===== src/rtl/stb_catcher_pkg.sv =====
// Shared definitions for the strobe catcher: FSM state encoding and default parameters.
// Latency: n/a (types and constants only).
// Backpressure: n/a.
package stb_catcher_pkg;

    typedef enum logic [1:0] {
        IDLE  = 2'd0,
        QUAL  = 2'd1,
        PULSE = 2'd2,
        HOLD  = 2'd3
    } state_t;

    localparam int DEF_SYNC_STAGES = 2;
    localparam int DEF_MIN_HIGH    = 2;
    localparam int DEF_MAX_HIGH    = 1000;
    localparam int DEF_CNT_W       = 8;

endpackage


===== src/rtl/stb_catcher_sync.sv =====
// Synchroniser flop chain for one asynchronous bit; q is the last stage.
// Latency: STAGES clock edges from d to q.
// Backpressure: none; samples d every cycle.
// Ports: clk, rst (async active-high), d (async input), q (synchronised output).
module sync_chain #(
    parameter int STAGES = 2
) (
    input  logic clk,
    input  logic rst,
    input  logic d,
    output logic q
);

    logic [STAGES-1:0] ff;

    always_ff @(posedge clk or posedge rst) begin
        if (rst) begin
            ff <= '0;
        end else begin
            ff <= {ff[STAGES-2:0], d};
        end
    end

    assign q = ff[STAGES-1];

endmodule


===== src/rtl/stb_catcher.sv =====
// Receives a stretched strobe from another clock domain, synchronises it, rejects
// short highs and emits one stb_out pulse per accepted high period, with a
// four-phase ack back to the sender and sticky glitch/stuck flags.
// Latency: stb_out rises SYNC_STAGES+MIN_HIGH edges after stb_async rises.
// Backpressure: none; the sender is throttled by ack (drop strobe once ack seen).
// Ports: clk, reset (async active-high), stb_async, err_clr -> stb_out, ack,
//        stuck_err, glitch_err, evt_cnt.
// Macro STB_CATCHER_CNT_EN: when defined, evt_cnt counts accepted strobes;
// otherwise evt_cnt is tied to 0.
module stb_catcher
    import stb_catcher_pkg::*;
#(
    parameter int SYNC_STAGES = DEF_SYNC_STAGES,
    parameter int MIN_HIGH    = DEF_MIN_HIGH,
    parameter int MAX_HIGH    = DEF_MAX_HIGH,
    parameter int CNT_W       = DEF_CNT_W
) (
    input  logic             clk,
    input  logic             reset,
    input  logic             stb_async,
    input  logic             err_clr,
    output logic             stb_out,
    output logic             ack,
    output logic             stuck_err,
    output logic             glitch_err,
    output logic [CNT_W-1:0] evt_cnt
);

    localparam logic [3:0]  QCNT_LAST = 4'(MIN_HIGH - 1);
    localparam logic [15:0] HCNT_LAST = 16'(MAX_HIGH - 1);

    logic        s;
    state_t      state, state_nxt;
    logic [3:0]  qcnt, qcnt_nxt;
    logic [15:0] hcnt, hcnt_nxt;
    logic        glitch_set, stuck_set;

    sync_chain #(.STAGES(SYNC_STAGES)) u_sync (
        .clk (clk),
        .rst (reset),
        .d   (stb_async),
        .q   (s)
    );

    always_ff @(posedge clk or posedge reset) begin
        if (reset) begin
            state <= IDLE;
            qcnt  <= '0;
            hcnt  <= '0;
        end else begin
            state <= state_nxt;
            qcnt  <= qcnt_nxt;
            hcnt  <= hcnt_nxt;
        end
    end

    always_comb begin
        state_nxt  = state;
        qcnt_nxt   = qcnt;
        hcnt_nxt   = hcnt;
        glitch_set = 1'b0;
        stuck_set  = 1'b0;
        case (state)
            IDLE: begin
                if (s) begin
                    // The IDLE sample is the first qualifying high sample.
                    if (MIN_HIGH == 1) begin
                        state_nxt = PULSE;
                    end else begin
                        state_nxt = QUAL;
                        qcnt_nxt  = 4'd1;
                    end
                end
            end
            QUAL: begin
                if (!s) begin
                    glitch_set = 1'b1;
                    state_nxt  = IDLE;
                end else if (qcnt == QCNT_LAST) begin
                    state_nxt = PULSE;
                end else begin
                    qcnt_nxt = qcnt + 4'd1;
                end
            end
            PULSE: begin
                if (s) begin
                    state_nxt = HOLD;
                    hcnt_nxt  = '0;
                end else begin
                    state_nxt = IDLE;
                end
            end
            HOLD: begin
                if (!s) begin
                    state_nxt = IDLE;
                end else begin
                    if (hcnt != HCNT_LAST) begin
                        hcnt_nxt = hcnt + 16'd1;
                    end
                    // Keeps asserting while saturated so err_clr cannot hide a
                    // sender that is still stuck.
                    stuck_set = (hcnt_nxt == HCNT_LAST);
                end
            end
            default: state_nxt = IDLE;
        endcase
    end

    assign stb_out = (state == PULSE);
    assign ack     = (state == PULSE) || (state == HOLD);

    // Set beats clear when both happen in the same cycle.
    always_ff @(posedge clk or posedge reset) begin
        if (reset) begin
            glitch_err <= 1'b0;
            stuck_err  <= 1'b0;
        end else begin
            if (glitch_set) begin
                glitch_err <= 1'b1;
            end else if (err_clr) begin
                glitch_err <= 1'b0;
            end
            if (stuck_set) begin
                stuck_err <= 1'b1;
            end else if (err_clr) begin
                stuck_err <= 1'b0;
            end
        end
    end

`ifdef STB_CATCHER_CNT_EN
    logic [CNT_W-1:0] cnt;

    always_ff @(posedge clk or posedge reset) begin
        if (reset) begin
            cnt <= '0;
        end else if (state == PULSE) begin
            cnt <= cnt + CNT_W'(1);
        end
    end

    assign evt_cnt = cnt;
`else
    assign evt_cnt = '0;
`endif

endmodule


===== config.mk =====
export PLATFORM = asap7
export DESIGN_NAME = stb_catcher
export DESIGN_NICKNAME = d
export VERILOG_FILES = /design/src/rtl/stb_catcher_pkg.sv /design/src/rtl/stb_catcher_sync.sv /design/src/rtl/stb_catcher.sv
export SDC_FILE = /design/constraint.sdc
export NUM_CORES = 1
export LEC_CHECK = 0
export ABC_CLOCK_PERIOD_IN_PS = 200
export BUFFER_PORTS_ARGS = -buffer_cell BUFx2_ASAP7_75t_R
export CAP_MARGIN = 20
export CORE_ASPECT_RATIO = 1.75
export CORE_MARGIN = 1
export CORE_UTILIZATION = 53
export CORNER = BC
export DETAILED_ROUTE_END_ITERATION = 16
export GPL_TIMING_DRIVEN = 0
export HOLD_SLACK_MARGIN = 2.0
export PLACE_DENSITY = 0.81
export SETUP_SLACK_MARGIN = 2.0
export SLEW_MARGIN = 20
export SYNTH_ARGS = -nofsm -noshare
export SYNTH_HDL_FRONTEND = slang
export SYNTH_SLANG_ARGS = --single-unit

===== constraint.sdc =====
# times in ps, capacitances in fF
create_clock -name clk -period 200 [get_ports clk]
set_input_delay 30 -clock clk [delete_from_list [all_inputs] [get_ports clk]]
set_output_delay 30 -clock clk [all_outputs]
set_load 2 [all_outputs]

# ---- Word-level counts from Yosys, hierarchy flattened
# Cells that the tools add are included.
dict set report totals {
  ff_bits 26
  latchBits 0
  mem_bits_rw 0
  mem_bits_ro 0
  in_bits 4
  output_inout_bits 12
  word_cells 53
  memories 0
}
dict set report op_classes {
  n_addsub 2
  multipliers 0
  n_div 0
  magnitude_cmp 0
  eq_ne 13
  shifts 0
  n_mux 23
  n_bitwise 0
  reduce_logical 9
}
# cell n
set ops {}
lappend ops {{16-bit 2-to-1 mux} 5}
lappend ops {{16-bit one-hot mux with 2 select lines} 1}
lappend ops {{16-bit by 1-bit adder with 16-bit output (second input constant)} 1}
lappend ops {{16-bit by 10-bit == test with 1-bit output (second input constant)} 1}
lappend ops {{16-bit by 10-bit != test with 1-bit output (second input constant)} 1}
lappend ops {{4-bit 2-to-1 mux} 3}
lappend ops {{2-bit 2-to-1 mux} 5}
lappend ops {{2-bit by 1-bit != test with 1-bit output (second input constant)} 4}
lappend ops {{2-bit one-hot mux with 4 select lines} 1}
lappend ops {{4-bit one-hot mux with 2 select lines} 1}
lappend ops {{2-bit nonzero test} 4}
lappend ops {{1-bit 2-to-1 mux} 7}
lappend ops {{3-bit AND reduction} 2}
lappend ops {{4-bit by 1-bit adder with 4-bit output (second input constant)} 1}
lappend ops {{2-bit == test (second input constant)} 2}
lappend ops {{4-bit by 1-bit == test with 1-bit output (second input constant)} 1}
lappend ops {{2-bit != test (second input constant)} 2}
lappend ops {{4-bit AND reduction} 1}
lappend ops {{3-bit != test (second input constant)} 1}
lappend ops {{2-bit by 1-bit == test with 1-bit output (second input constant)} 1}
lappend ops {{2-bit zero test} 1}
lappend ops {{1-bit logical OR} 1}

# ---- Logic depth before layout (Yosys ltp)
# Gate-level depths: netlist of the first run.
dict set report logic_depth {
  ltp_word 8
  mapped_depth 7
}

# ---- Hierarchy
# A second synthesis of the first run with hierarchy kept.
dict set report unflattened {
  cells_unflattened 176
  hier_area_um2 24.247
}
# module instances cells_per_inst area_each_um2 seq_area_each_um2
set modules_own_cells {}
lappend modules_own_cells {stb_catcher 1 170 23.226 9.098}
lappend modules_own_cells {sync_chain 1 6 1.021 0.758}

# ---- Least setup slack after synthesis of the first run
# Ideal clock, no wire load.
dict set report synth_path {
  kind {register to register}
  from {register hcnt[4]}
  to {register hcnt[15]}
  setup_time_ps 14.7
  arrival_time_ps 202.8
  slack_ps -17.5
  path_stages_with_launch 7
  n_path_buf 1
  period_less_slack_ps 217.5
  cell_sequence {DFFASRHQNx1 -> OR5x1 -> BUFx6f -> OR4x2 -> OR4x1 -> XNOR2x1 -> AO22x2}
}
dict set report synth_via {
  elab_chain_len 6
  word_cells_on_any_way 7
  cone_classes {1 x add/sub; 1 x eq/ne; 5 x mux}
}
# item line
set synth_rtl {}
lappend synth_rtl {{from (decl)} stb_catcher.sv:35} ;# logic [15:0] hcnt, hcnt_nxt;
lappend synth_rtl {{from (signal assigned)} stb_catcher.sv:53} ;# hcnt <= hcnt_nxt;
lappend synth_rtl {{16-bit by 1-bit adder with 16-bit output or 16-bit by 10-bit != test with 1-bit output (tied branches)} {stb_catcher.sv:98, stb_catcher.sv:97}}
lappend synth_rtl {{16-bit 2-to-1 mux *} stb_catcher.sv:97} ;# if (hcnt != HCNT_LAST) begin
lappend synth_rtl {{16-bit 2-to-1 mux *} stb_catcher.sv:94} ;# if (!s) begin
lappend synth_rtl {{16-bit 2-to-1 mux *} stb_catcher.sv:63} ;# case (state)
lappend synth_rtl {{16-bit 2-to-1 mux *} stb_catcher.sv:94}
lappend synth_rtl {{16-bit one-hot mux with 2 select lines *} stb_catcher.sv:63}
# Mark *: on every way between the ends. The rest lies on a longest branch, timed or not. The select of a mux whose other input is x is not followed.
# A chain may end at the register's enable or synchronous reset.

# ---- Worst setup path in the final report of the first run
dict set report layout_path {
  from {register hcnt[7]}
  to {register hcnt[15]}
}
# The elaborated chain is that of the path after synthesis.

==> results of run 1 <==
-- per-layer routing --
layer,track usage (%),vias up
M5,2.04,0
M4,1.30,16
M2,14.1,1011
M3,19.0,107
M7,0,-
M6,0,0
M1,-,700
-- tightest hold or removal path, stage by stage --
cell and delay [ps]:
BUFx2 10, INVx1 7, AO32x1 14
-- stage by stage --
stage | total power, W | TNS (ps) | hold WS [ps]
final | 0.000561 | -0.681 | 7.75
after detailed placement | 0.000436 | -75.7 | 31.5
after CTS | 0.000559 | -11.4 | 7.54
after floorplan | 0.000401 | -37.4 | 20.0
after global placement | 0.000434 | -70.9 | 31.1
after global routing | 0.000579 | -10.6 | 7.34
-- power by group --
group | internal (W) | switching (W) | leakage (nW)
clock | 0.0000432 | 0.0000593 | 0.283
combinational | 0.000113 | 0.000153 | 11.9
sequential | 0.000175 | 0.0000168 | 2.74
-- cell usage in the layout (no fill, tap or decap), types with 3 or more instances in the layout --
master,n
BUFx2,28
INVx1,28
DFFASRHQNx1,26
TIEHIx1,26
AO21x1,14
BUFx3,11
OR4x1,9
OAI21x1,9
OR3x1,8
TIELOx1,8
AND3x1,7
NAND2x1,6
AO32x1,6
OA21x2,5
NOR2x1,5
AND2x2,5
OR2x2,4
AO22x1,4
AND5x1,3
AOI21x1,3
-- final cells by class --
type	count	area, um^2	share of cell area, %
Inverter	28	1.22	4.18
Clock buffer	4	0.394	1.34
Multi-Input combinational cell	108	11.4	38.9
Sequential cell	26	9.86	33.6
Timing Repair Buffer	20	1.74	5.92
Buffer	18	1.34	4.57
Tie cell	34	1.49	5.07
Tap cell	64	1.87	6.36
-- worst paths after layout --
check                              from           end  slack, ps  cells past startpoint
min                             err_clr    glitch_err          8                      3
max reg2reg                     hcnt[7]      hcnt[15]       -0.7                      6
max in group asynchronous         reset       hcnt[9]        145                      2
min reg2reg                u_sync.ff[0]  u_sync.ff[1]         32                      1
min in group asynchronous         reset       qcnt[2]         27                      2
max                             hcnt[7]      hcnt[15]       -0.7                      6
-- registers in the layout (all words and copies together), names as in the netlist --
| name | count |
|---|---|
| qcnt | 4 |
| glitch_err | 1 |
| state | 2 |
| hcnt | 16 |
| stuck_err | 1 |
| u_sync.ff | 2 |
-- logic make-up after synthesis --
logic type                after synthesis
DFF                                    26
xor gates and xnor gates                2
AOI/OAI and AO/OA                      47
other                                   2
buffers and inverters                  47
and+or+nand+nor                        59
-- timing repair --
action	CTS	global route
setup buffers	10	1
endpoints found under the setup margin	8	8
pin swaps	5	3
hold buffers	2	0
hold endpoints to repair	1	0
gates resized for setup	2	4
==> flow_summary_export.csv, run 1 <==
group,metric,value,unit
run_status,run_status,"finished with violations",
run_status,violations,"setup timing",
setup_path,critPathMaxFanout,7,
setup_path,critical-path-top-delay-family,"simple AND/OR/NAND/NOR gates",
power,power.density,19100,mW/mm^2
timing,setup_violations,1,
die,ios,16,
routing,wl,466,um
final_layout,final_nets,243,
timing,finalMaxSlewViolations,0,
logic_synthesis,async_flop_share,100,%
global_routing,gr-total-overflow,0,
final_layout,fin_util,67.6,%
logic_synthesis,synthFlopType,"DFFASRHQNx1",
final_layout,syn2layout_area_growth,22.7,%
setup_path,required,227,ps
timing,rsz0062_at_grt,"true",
routing,drt_iter0_drc,42,
placement,dp.cells,286,
die,die_h,10.9,um
logic_synthesis,netlist_instances,183,
logic_synthesis,synth_most_common_cell,"INVx1",
routing,ant_nets,0,
setup_path,path_buf_inv,1,
logic_synthesis,avgSynthCellArea,0.131,um^2
global_routing,first_global_vias,1777,
timing,relSlewSlack,49.6,%
die,rows,32,
logic_synthesis,yosysTopAreaCellShare,41.2,%
clock_tree,cts_tree,"built",
placement,numPortBuffers,7,
setup_path,crit_path_end_kind,"flip-flop",
timing,finalHoldViolCount,0,
placement,placed_area,27.7,um^2
timing,period_needed,201,ps
final_layout,n_antenna_cell,0,
clock_tree,root_buffer,"BUFx2",
global_routing,grtUsageTotal,7.70,%
power,leakage,15.0,nW
setup_path,crit_top_cell,"OR4x1",
routing,top_layer,"M5",
timing,fin_crit_sh,100,%
clock_tree,clock_sinks,26,
logic_synthesis,ys_types,31,
routing,first_pass_iters,3,
logic_synthesis,synth_area_leader_cell,"DFFASRHQNx1",
clock_tree,clock_path_buffers,2,
logic_synthesis,yosys-top-cells-count,"INVx1 (28), DFFASRHQNx1 (26), BUFx2 (18)",
setup_path,worstSetupPathType,"reg -> reg",
die,core_area,43.4,um^2
setup_path,crit_arrival,228,ps
clock_tree,path_clk_slew,33,ps
die,initial_core_util,55.1,%
placement,pre_cts_ws,-24.3,ps
routing,via_count,1834,
logic_synthesis,ys_seq_area_share,41.2,%
die,dieArea,77.0,um^2
logic_synthesis,yosys.area_share.simple,23.8,%
placement,hpwlAfterDp,346,um
power,vdd_drop_max,0.00668,V
flow_run,drv_cap,0,
timing,fmax,4980,MHz
routing,dr_wl_m4,34,um
logic_synthesis,synthTopCellsByArea,"DFFASRHQNx1 (41%), BUFx2 (5.5%), AO21x1 (5.1%), INVx1 (5.1%), OAI21x1 (4.4%)",
setup_path,crit_slowest_cell,"DFFASRHQNx1",
routing,routed_via_density,6.07,
global_routing,grt_pass1_wl,774,um
routing,wl_m3,288,um
setup_path,slowest_delay,43,ps
die,die_w,7.08,um
timing,tightestPinTransition,161,ps
logic_synthesis,netlist_area,23.9,um^2
final_layout,fillers,246,
logic_synthesis,synth_comb_area_leader,"simple AND/OR/NAND/NOR gates",
routing,wl_per_cell,1.54,um
logic_synthesis,synthXorXnorAreaFrac,1.40,%
final_layout,drive_gt1_share,28.6,%
routing,wl_m2,132,um
clock_tree,htreeDepth,1,
timing,setup_slack,-0.681,ps
global_routing,grt_max_degree,27,
logic_synthesis,synth-compound-area-share,22.0,%
hold_path,hold_class,"in -> reg",
logic_synthesis,synth_warnings,1,
routing,post-route-drc-count,0,
setup_path,path_cells,"BUFx2 > OR4x1 > OR4x2 > OR4x1 > XNOR2x1 > AO22x2",
setup_path,cp-start-kind,"flip-flop",
logic_synthesis,yosys.area_share.adder,0,%
clock_tree,cts_made_buffers,3,
logic_synthesis,synth-seq-cells,26,
final_layout,stdcell_count,302,
final_layout,stdcell_area,29.3,um^2
timing,fin_skew,4.09,ps
placement,place.gp.congestion,0.537,
clock_tree,clk_latency,38,ps
No activity file was read; power rests on OpenSTA's default activity.
==> run 2: changes to the inputs <==
CORE_UTILIZATION = 54   (was 53)
PLACE_DENSITY = 0.82   (was 0.81)
SYNTH_HIERARCHICAL = 1   (was default)
SYNTH_MINIMUM_KEEP_SIZE = 0   (was default)
==> run 2 against run 1 <==
  * The run still ends with setup timing unresolved
  * Critical path depth increased by 1
  * Maximum frequency down 6.5%
  * Via count grew 1.8%
  * Flip-flop and latch count stayed put
  * Wire length down 1.5%
  * Worst setup slack lost 14 ps
  * Design area is 1.8% higher
  * Die area shrank 0.30%
  * Largest power group unchanged
  * Count of clock-buffer cells in the layout decreased by 1
  * Hold slack got worse by 2.9 ps
  * Register-to-register slack got worse by 14 ps
==> flow_summary_export.csv, run 2 <==
group,metric,value,unit
run_status,run_status,"finished with violations",
run_status,violations,"setup timing",
routing,routed_via_density,6.22,
hold_path,hold_class,"in -> reg",
final_layout,top_register,"hcnt",
logic_synthesis,synth_most_common_cell,"DFFASRHQNx1",
timing,rsz0062_at_grt,"true",
clock_tree,clock_sinks,26,
placement,place.gp.congestion,0.515,
clock_tree,root_buffer,"BUFx2",
final_layout,layout_commonest_cell,"BUFx2",
power,power.density,22400,mW/mm^2
logic_synthesis,synthTopCellsByArea,"DFFASRHQNx1 (41%), OAI22x1 (6.0%), BUFx2 (4.8%), OAI21x1 (4.3%), OR3x1 (4.0%)",
logic_synthesis,yosys.area_share.adder,0,%
routing,ant_nets,0,
die,die_w,7.07,um
setup_path,crit_path_end_kind,"flip-flop",
global_routing,grt_max_degree,25,
setup_path,crit_slowest_cell,"DFFASRHQNx1",
clock_tree,cts_tree,"built",
final_layout,syn2layout_area_growth,23.1,%
timing,finalMaxSlewViolations,0,
setup_path,required,226,ps
setup_path,crit_top_cell,"BUFx6f",
die,ios,16,
logic_synthesis,synth_warnings,33,
hold_path,whs_path_depth,3,
timing,setup_violations,2,
setup_path,worstSetupPathType,"reg -> reg",
timing,setup_slack,-14.6,ps
final_layout,stdcell_count,300,
routing,wl_per_cell,1.53,um
placement,dp.cells,278,
logic_synthesis,synth_comb_area_leader,"compound AO/OA/AOI/OAI gates",
power,vdd_drop_max,0.00646,V
setup_path,path_cells,"BUFx6f > OR3x1 > BUFx6f > OR4x2 > XNOR2x2 > AND4x1 > AO32x2",
logic_synthesis,async_flop_share,100,%
final_layout,fillers,240,
setup_path,crit_arrival,240,ps
setup_path,r2r_end,"stuck_err",
logic_synthesis,ys_types,34,
final_layout,layout_common_cells,"BUFx2 (29), DFFASRHQNx1 (26), TIEHIx1 (26)",
hold_path,min_to,"glitch_err",
final_layout,largest_reg_flops,16,
placement,numPortBuffers,7,
timing,fin_skew,3.73,ps
power,leakage,15.3,nW
logic_synthesis,avgSynthCellArea,0.138,um^2
global_routing,gr-total-overflow,0,
final_layout,drive_gt1_share,33.5,%
timing,fin_setup_tns,-26.9,ps
logic_synthesis,yosysTopAreaCellShare,40.6,%
logic_synthesis,synthFlopType,"DFFASRHQNx1",
logic_synthesis,netlist_area,24.2,um^2
setup_path,slowest_delay,46,ps
timing,fin_crit_sh,107,%
routing,wl,459,um
logic_synthesis,yosys.area_share.simple,19.1,%
routing,drt_iter0_drc,64,
clock_tree,cts_made_buffers,3,
clock_tree,path_clk_slew,32,ps
setup_path,critPathMaxFanout,7,
setup_path,worstReg2RegStart,"hcnt[0]",
routing,via_count,1867,
final_layout,final_nets,242,
die,die_h,10.9,um
global_routing,grt_pass1_wl,725,um
logic_synthesis,netlist_instances,176,
logic_synthesis,yosys-top-cells-count,"DFFASRHQNx1 (26), INVx1 (20), BUFx2 (16)",
timing,period_needed,215,ps
global_routing,first_global_vias,1568,
timing,finalHoldViolCount,0,
setup_path,r2r_cells,7,
timing,relSlewSlack,53.4,%
clock_tree,clock_path_buffers,2,
setup_path,r2r_setup_slack,-15,ps
die,core_area,43.4,um^2
die,dieArea,76.8,um^2
logic_synthesis,ys_seq_area_share,40.6,%
setup_path,cp-start-kind,"flip-flop",
hold_path,worstHoldStart,"err_clr",
clock_tree,clk_latency,38,ps
routing,post-route-drc-count,0,
final_layout,reg.largest.list,"hcnt x16, qcnt x4",
timing,fmax,4660,MHz
final_layout,n_antenna_cell,0,
die,rows,32,
logic_synthesis,synth_area_leader_cell,"DFFASRHQNx1",
die,initial_core_util,55.9,%
flow_run,drv_cap,0,
logic_synthesis,synth-compound-area-share,24.2,%
global_routing,grtUsageTotal,7.20,%
placement,hpwlAfterDp,317,um
routing,first_pass_iters,2,
timing,tightestPinTransition,149,ps
logic_synthesis,synthXorXnorAreaFrac,4.03,%
clock_tree,htreeDepth,1,
logic_synthesis,synth-seq-cells,26,
run 2: power by group:
part	total (W)	internal, W	switching [W]
Sequential	0.000222	0.000192	0.0000299
Combinational	0.000369	0.000168	0.000201
Clock	0.0000778	0.0000207	0.0000571
Total	0.000668	0.000380	0.000288
run 2: how the worst max path moves through the flow:
| stage | to | from | slack (ps) | depth (start not counted) |
|---|---|---|---|---|
| 3_5_place_dp | stuck_err | hcnt[7] | -21 | 5 |
| 4_1_cts | stuck_err | hcnt[5] | -20 | 6 |
| 6_report | stuck_err | hcnt[0] | -15 | 7 |
| 5_1_grt | stuck_err | hcnt[0] | -20 | 7 |
| 3_3_place_gp | stuck_err | hcnt[7] | -20 | 5 |
| 2_1_floorplan | stuck_err | hcnt[7] | -10 | 5 |
run 2: cells by family (layout without fill, tap and decap cells):
logic type             count (synthesis)  in the layout
XOR/XNOR                               6              6
buffers and inverters                 44             73
other                                  3             34
AND/OR/NAND/NOR                       47             47
flip-flops                            26             26
AO/OA/AOI/OAI                         50             50
run 2: routing by layer:
layer  track usage, %  routed length [um]  vias to the layer above
M1                  -                   -                      691
M2               13.7                 145                     1050
M3               16.7                 266                      112
M4               1.63                  34                       14
M5               2.40                  13                        0
M6                  0                   0                        0
M7                  0                   0                        -
run 2: cell type report:
class	count	area [um^2]	area share [%]
flip-flops and latches	26	9.86	33.0
tie cells	34	1.49	4.98
multi-input cells	103	11.5	38.5
well taps	64	1.87	6.25
repair buffers	29	2.38	7.96
clock buffers	3	0.219	0.732
plain buffers	18	1.47	4.93
inverters	23	1.09	3.66
run 2: repair_timing:
item,CTS,global route
pin swaps,5,3
hold buffers,4,0
gates resized for setup,1,2
endpoints found under the hold margin,3,0
cloned,0,0
setup endpoints to repair,4,5
setup buffers,6,12
run 2: critical path: cells and delay by family (launching register included):
kind / cells / cell delay, ps
buffers and inverters: 2 / 32
XOR/XNOR: 1 / 23
AO/OA/AOI/OAI: 1 / 22
flip-flops: 1 / 46
AND/OR/NAND/NOR: 3 / 77
run 2: stage by stage:
stage	setup WS (ps)	total power [W]	area, um^2	utilization, %	hold WS [ps]
global placement	-19.6	0.000533	28.0	64.5	30.1
finish	-14.6	0.000668	29.9	68.8	4.81
global route	-20.1	0.000690	29.9	68.8	4.25
detailed placement	-21.1	0.000536	28.0	64.5	30.3
CTS	-19.7	0.000631	29.0	66.9	5.67
floorplan	-10.4	0.000494	25.6	-	15.7
==> run 3: changes to the inputs <==
ABC_AREA = 1   (was default)
==> run 3 against run 2 <==
  * Synthesized cell count increased by 8.5%
  * Total power down 27%
  * The flow now finishes without violations
  * First-iteration DRC count decreased by 48%
  * Utilization is 0.59 points lower
  * Critical path type unchanged
==> flow_summary_export.csv, run 3 <==
group,metric,value,unit
logic_synthesis,ys_types,28,
timing,finalHoldViolCount,0,
logic_synthesis,synth_comb_area_leader,"simple AND/OR/NAND/NOR gates",
logic_synthesis,yosys-top-cells-count,"INVx1 (31), DFFASRHQNx1 (26), NAND2x1 (24)",
logic_synthesis,synthFlopType,"DFFASRHQNx1",
clock_tree,clock_sinks,26,
run_status,run_status,"finished clean",
final_layout,layout_common_cells,"INVx1 (29), DFFASRHQNx1 (26), TIEHIx1 (26)",
logic_synthesis,synth_most_common_cell,"INVx1",
die,dieArea,78.9,um^2
timing,fin_crit_sh,96.4,%
routing,routed_via_density,5.49,
final_layout,syn2layout_area_growth,24.1,%
logic_synthesis,synth_warnings,33,
setup_path,required,226,ps
logic_synthesis,synthXorXnorAreaFrac,1.91,%
final_layout,layout_commonest_cell,"INVx1",
placement,numPortBuffers,7,
final_layout,stdcell_area,31.2,um^2
setup_path,critPathMaxFanout,8,
flow_run,drv_cap,0,
clock_tree,clock_path_buffers,2,
setup_path,crit_path_end_kind,"flip-flop",
routing,wl_per_cell,1.33,um
clock_tree,root_buffer,"BUFx2",
final_layout,largest_reg_flops,16,
die,die_w,7.16,um
routing,wl_m3,263,um
timing,relSlewSlack,51.8,%
timing,fin_skew,4.73,ps
logic_synthesis,netlist_instances,191,
global_routing,grtUsageTotal,7.05,%
logic_synthesis,yosys.area_share.simple,28.3,%
global_routing,grt_max_degree,25,
setup_path,path_cells,"BUFx4f > NOR2x2 > NAND2x2 > NOR2x2 > XOR2x2 > NOR3x1 > NAND3x1 > OAI21x1",
logic_synthesis,ys_seq_area_share,39.2,%
logic_synthesis,yosysTopAreaCellShare,39.2,%
routing,drt_iter0_drc,33,
timing,setup_slack,7.15,ps
logic_synthesis,synth_area_leader_cell,"DFFASRHQNx1",
setup_path,crit_top_cell,"NOR2x2",
logic_synthesis,avgSynthCellArea,0.132,um^2
clock_tree,htreeDepth,1,
routing,dr_wl_m4,21,um
die,core_area,45.7,um^2
routing,wl_m2,131,um
global_routing,gr-total-overflow,0,
power,power.density,15600,mW/mm^2
timing,finalMaxSlewViolations,0,
die,ios,16,
global_routing,first_global_vias,1730,
setup_path,crit_slowest_cell,"DFFASRHQNx1",
final_layout,drive_gt1_share,26.9,%
timing,tightestPinTransition,154,ps
logic_synthesis,synth-seq-cells,26,
placement,pre_cts_ws,-13.8,ps
timing,period_needed,193,ps
timing,hold_ws,4.71,ps
hold_path,hold_class,"in -> reg",
power,vdd_drop_max,0.0115,V
die,initial_core_util,55.0,%
power,leakage,15.5,nW
setup_path,slowest_delay,46,ps
routing,via_count,1750,
setup_path,cp-start-kind,"flip-flop",
placement,hpwlAfterDp,320,um
routing,ant_nets,0,
clock_tree,path_clk_slew,35,ps
clock_tree,clk_latency,39,ps
routing,first_pass_iters,2,
die,rows,33,
die,die_h,11.0,um
routing,wl,425,um
routing,post-route-drc-count,0,
global_routing,grt_pass1_wl,730,um
logic_synthesis,yosys.area_share.adder,0,%
logic_synthesis,synth-compound-area-share,20.7,%
setup_path,crit_arrival,219,ps
final_layout,reg.largest.list,"hcnt x16, qcnt x4",
setup_path,path_buf_inv,1,
clock_tree,cts_tree,"built",
power,power.total,0.000487,W
timing,rsz0062_at_grt,"false",
final_layout,final_nets,258,
timing,setup_violations,0,
final_layout,n_antenna_cell,0,
placement,placed_area,28.9,um^2
setup_path,critical-path-top-delay-family,"simple AND/OR/NAND/NOR gates",
timing,fmax,5190,MHz
logic_synthesis,async_flop_share,100,%
placement,place.gp.congestion,0.508,
logic_synthesis,netlist_area,25.1,um^2
setup_path,worstSetupPathType,"reg -> reg",
clock_tree,cts_made_buffers,3,
final_layout,top_register,"hcnt",
logic_synthesis,synthTopCellsByArea,"DFFASRHQNx1 (39%), NAND2x1 (8.4%), NOR2x1 (7.7%), INVx1 (5.4%), AOI21x1 (4.6%)",
## run 3: changes by cell type after synthesis, moves of 6 or more
cell,change
OR3x1,-10
NOR2x1,+19
OA21x2,-7
BUFx2,-8
AOI21x1,+6
INVx1,+11
NAND2x1,+19
## run 3: cell type report
cell class | count | area (um^2)
Buffer | 9 | 0.700
Clock buffer | 3 | 0.219
Clock inverter | 1 | 0.0729
Fill cell | 252 | 14.5
Inverter | 35 | 1.68
Multi-Input combinational cell | 118 | 13.0
Sequential cell | 26 | 9.86
Tap cell | 66 | 1.92
Tie cell | 34 | 1.49
Timing Repair Buffer | 27 | 2.20
## run 3: report_power, final
group | total (W) | switching, W | internal (W) | leakage, nW
sequential | 0.000197 | 0.0000280 | 0.000169 | 2.72
combinational | 0.000204 | 0.000117 | 0.0000868 | 12.6
clock | 0.0000863 | 0.0000626 | 0.0000237 | 0.179
total | 0.000487 | 0.000207 | 0.000280 | 15.5
## run 3: metrics by stage
| stage | setup TNS, ps | utilization, % | std cells |
|---|---|---|---|
| floorplan | 0 | - | 222 |
| global placement | -38.1 | 63.3 | 295 |
| detailed placement | -42.2 | 63.3 | 295 |
| CTS | 0 | 66.6 | 313 |
| global route | 0 | 68.2 | 319 |
| finish | 0 | 68.2 | 319 |
## run 3: final timing paths
check / from / endpoint / slack [ps] / cells past startpoint
worst max register to register: hcnt[2] / stuck_err / 7 / 8
worst min register to register: u_sync/ff[0] / u_sync/ff[1] / 36 / 1
min in group asynchronous: reset / u_sync/ff[0] / 10 / 4
worst min-delay path: err_clr / stuck_err / 5 / 4
max in group asynchronous: reset / hcnt[3] / 134 / 3
worst max-delay path: hcnt[2] / stuck_err / 7 / 8
## run 3: cells by family (layout without fill, tap and decap cells)
kind of cell | Yosys count | in the layout
and+or+nand+nor | 71 | 71
xor gates and xnor gates | 3 | 3
DFF | 26 | 26
other | 3 | 34
buffers and inverters | 44 | 75
AOI/OAI and AO/OA | 44 | 44
## run 3: worst reg2reg max path: stages, from the launching register on
cell and delay, ps:
DFFASRHQNx1 46, BUFx4f 19, NOR2x2 17, NAND2x2 17, NOR2x2 22, XOR2x2 28
NOR3x1 13, NAND3x1 10, OAI21x1 10
## run 3: timing repair
item,CTS,global route
hold buffers,4,0
endpoints found under the hold margin,3,0
setup buffers,10,6
gates resized for setup,1,4
pin swaps,1,4
endpoints found under the setup margin,12,3
## run 3: per-layer routing
metal  track usage (%)  vias up  share of wire (%)
M2                12.7      979                 31
M7                   0        -                  0
M3                17.7       61                 62
M6                   0        0                  0
M4                1.49       15                4.9
M5                1.45        0                1.9
M1                   -      695                  -
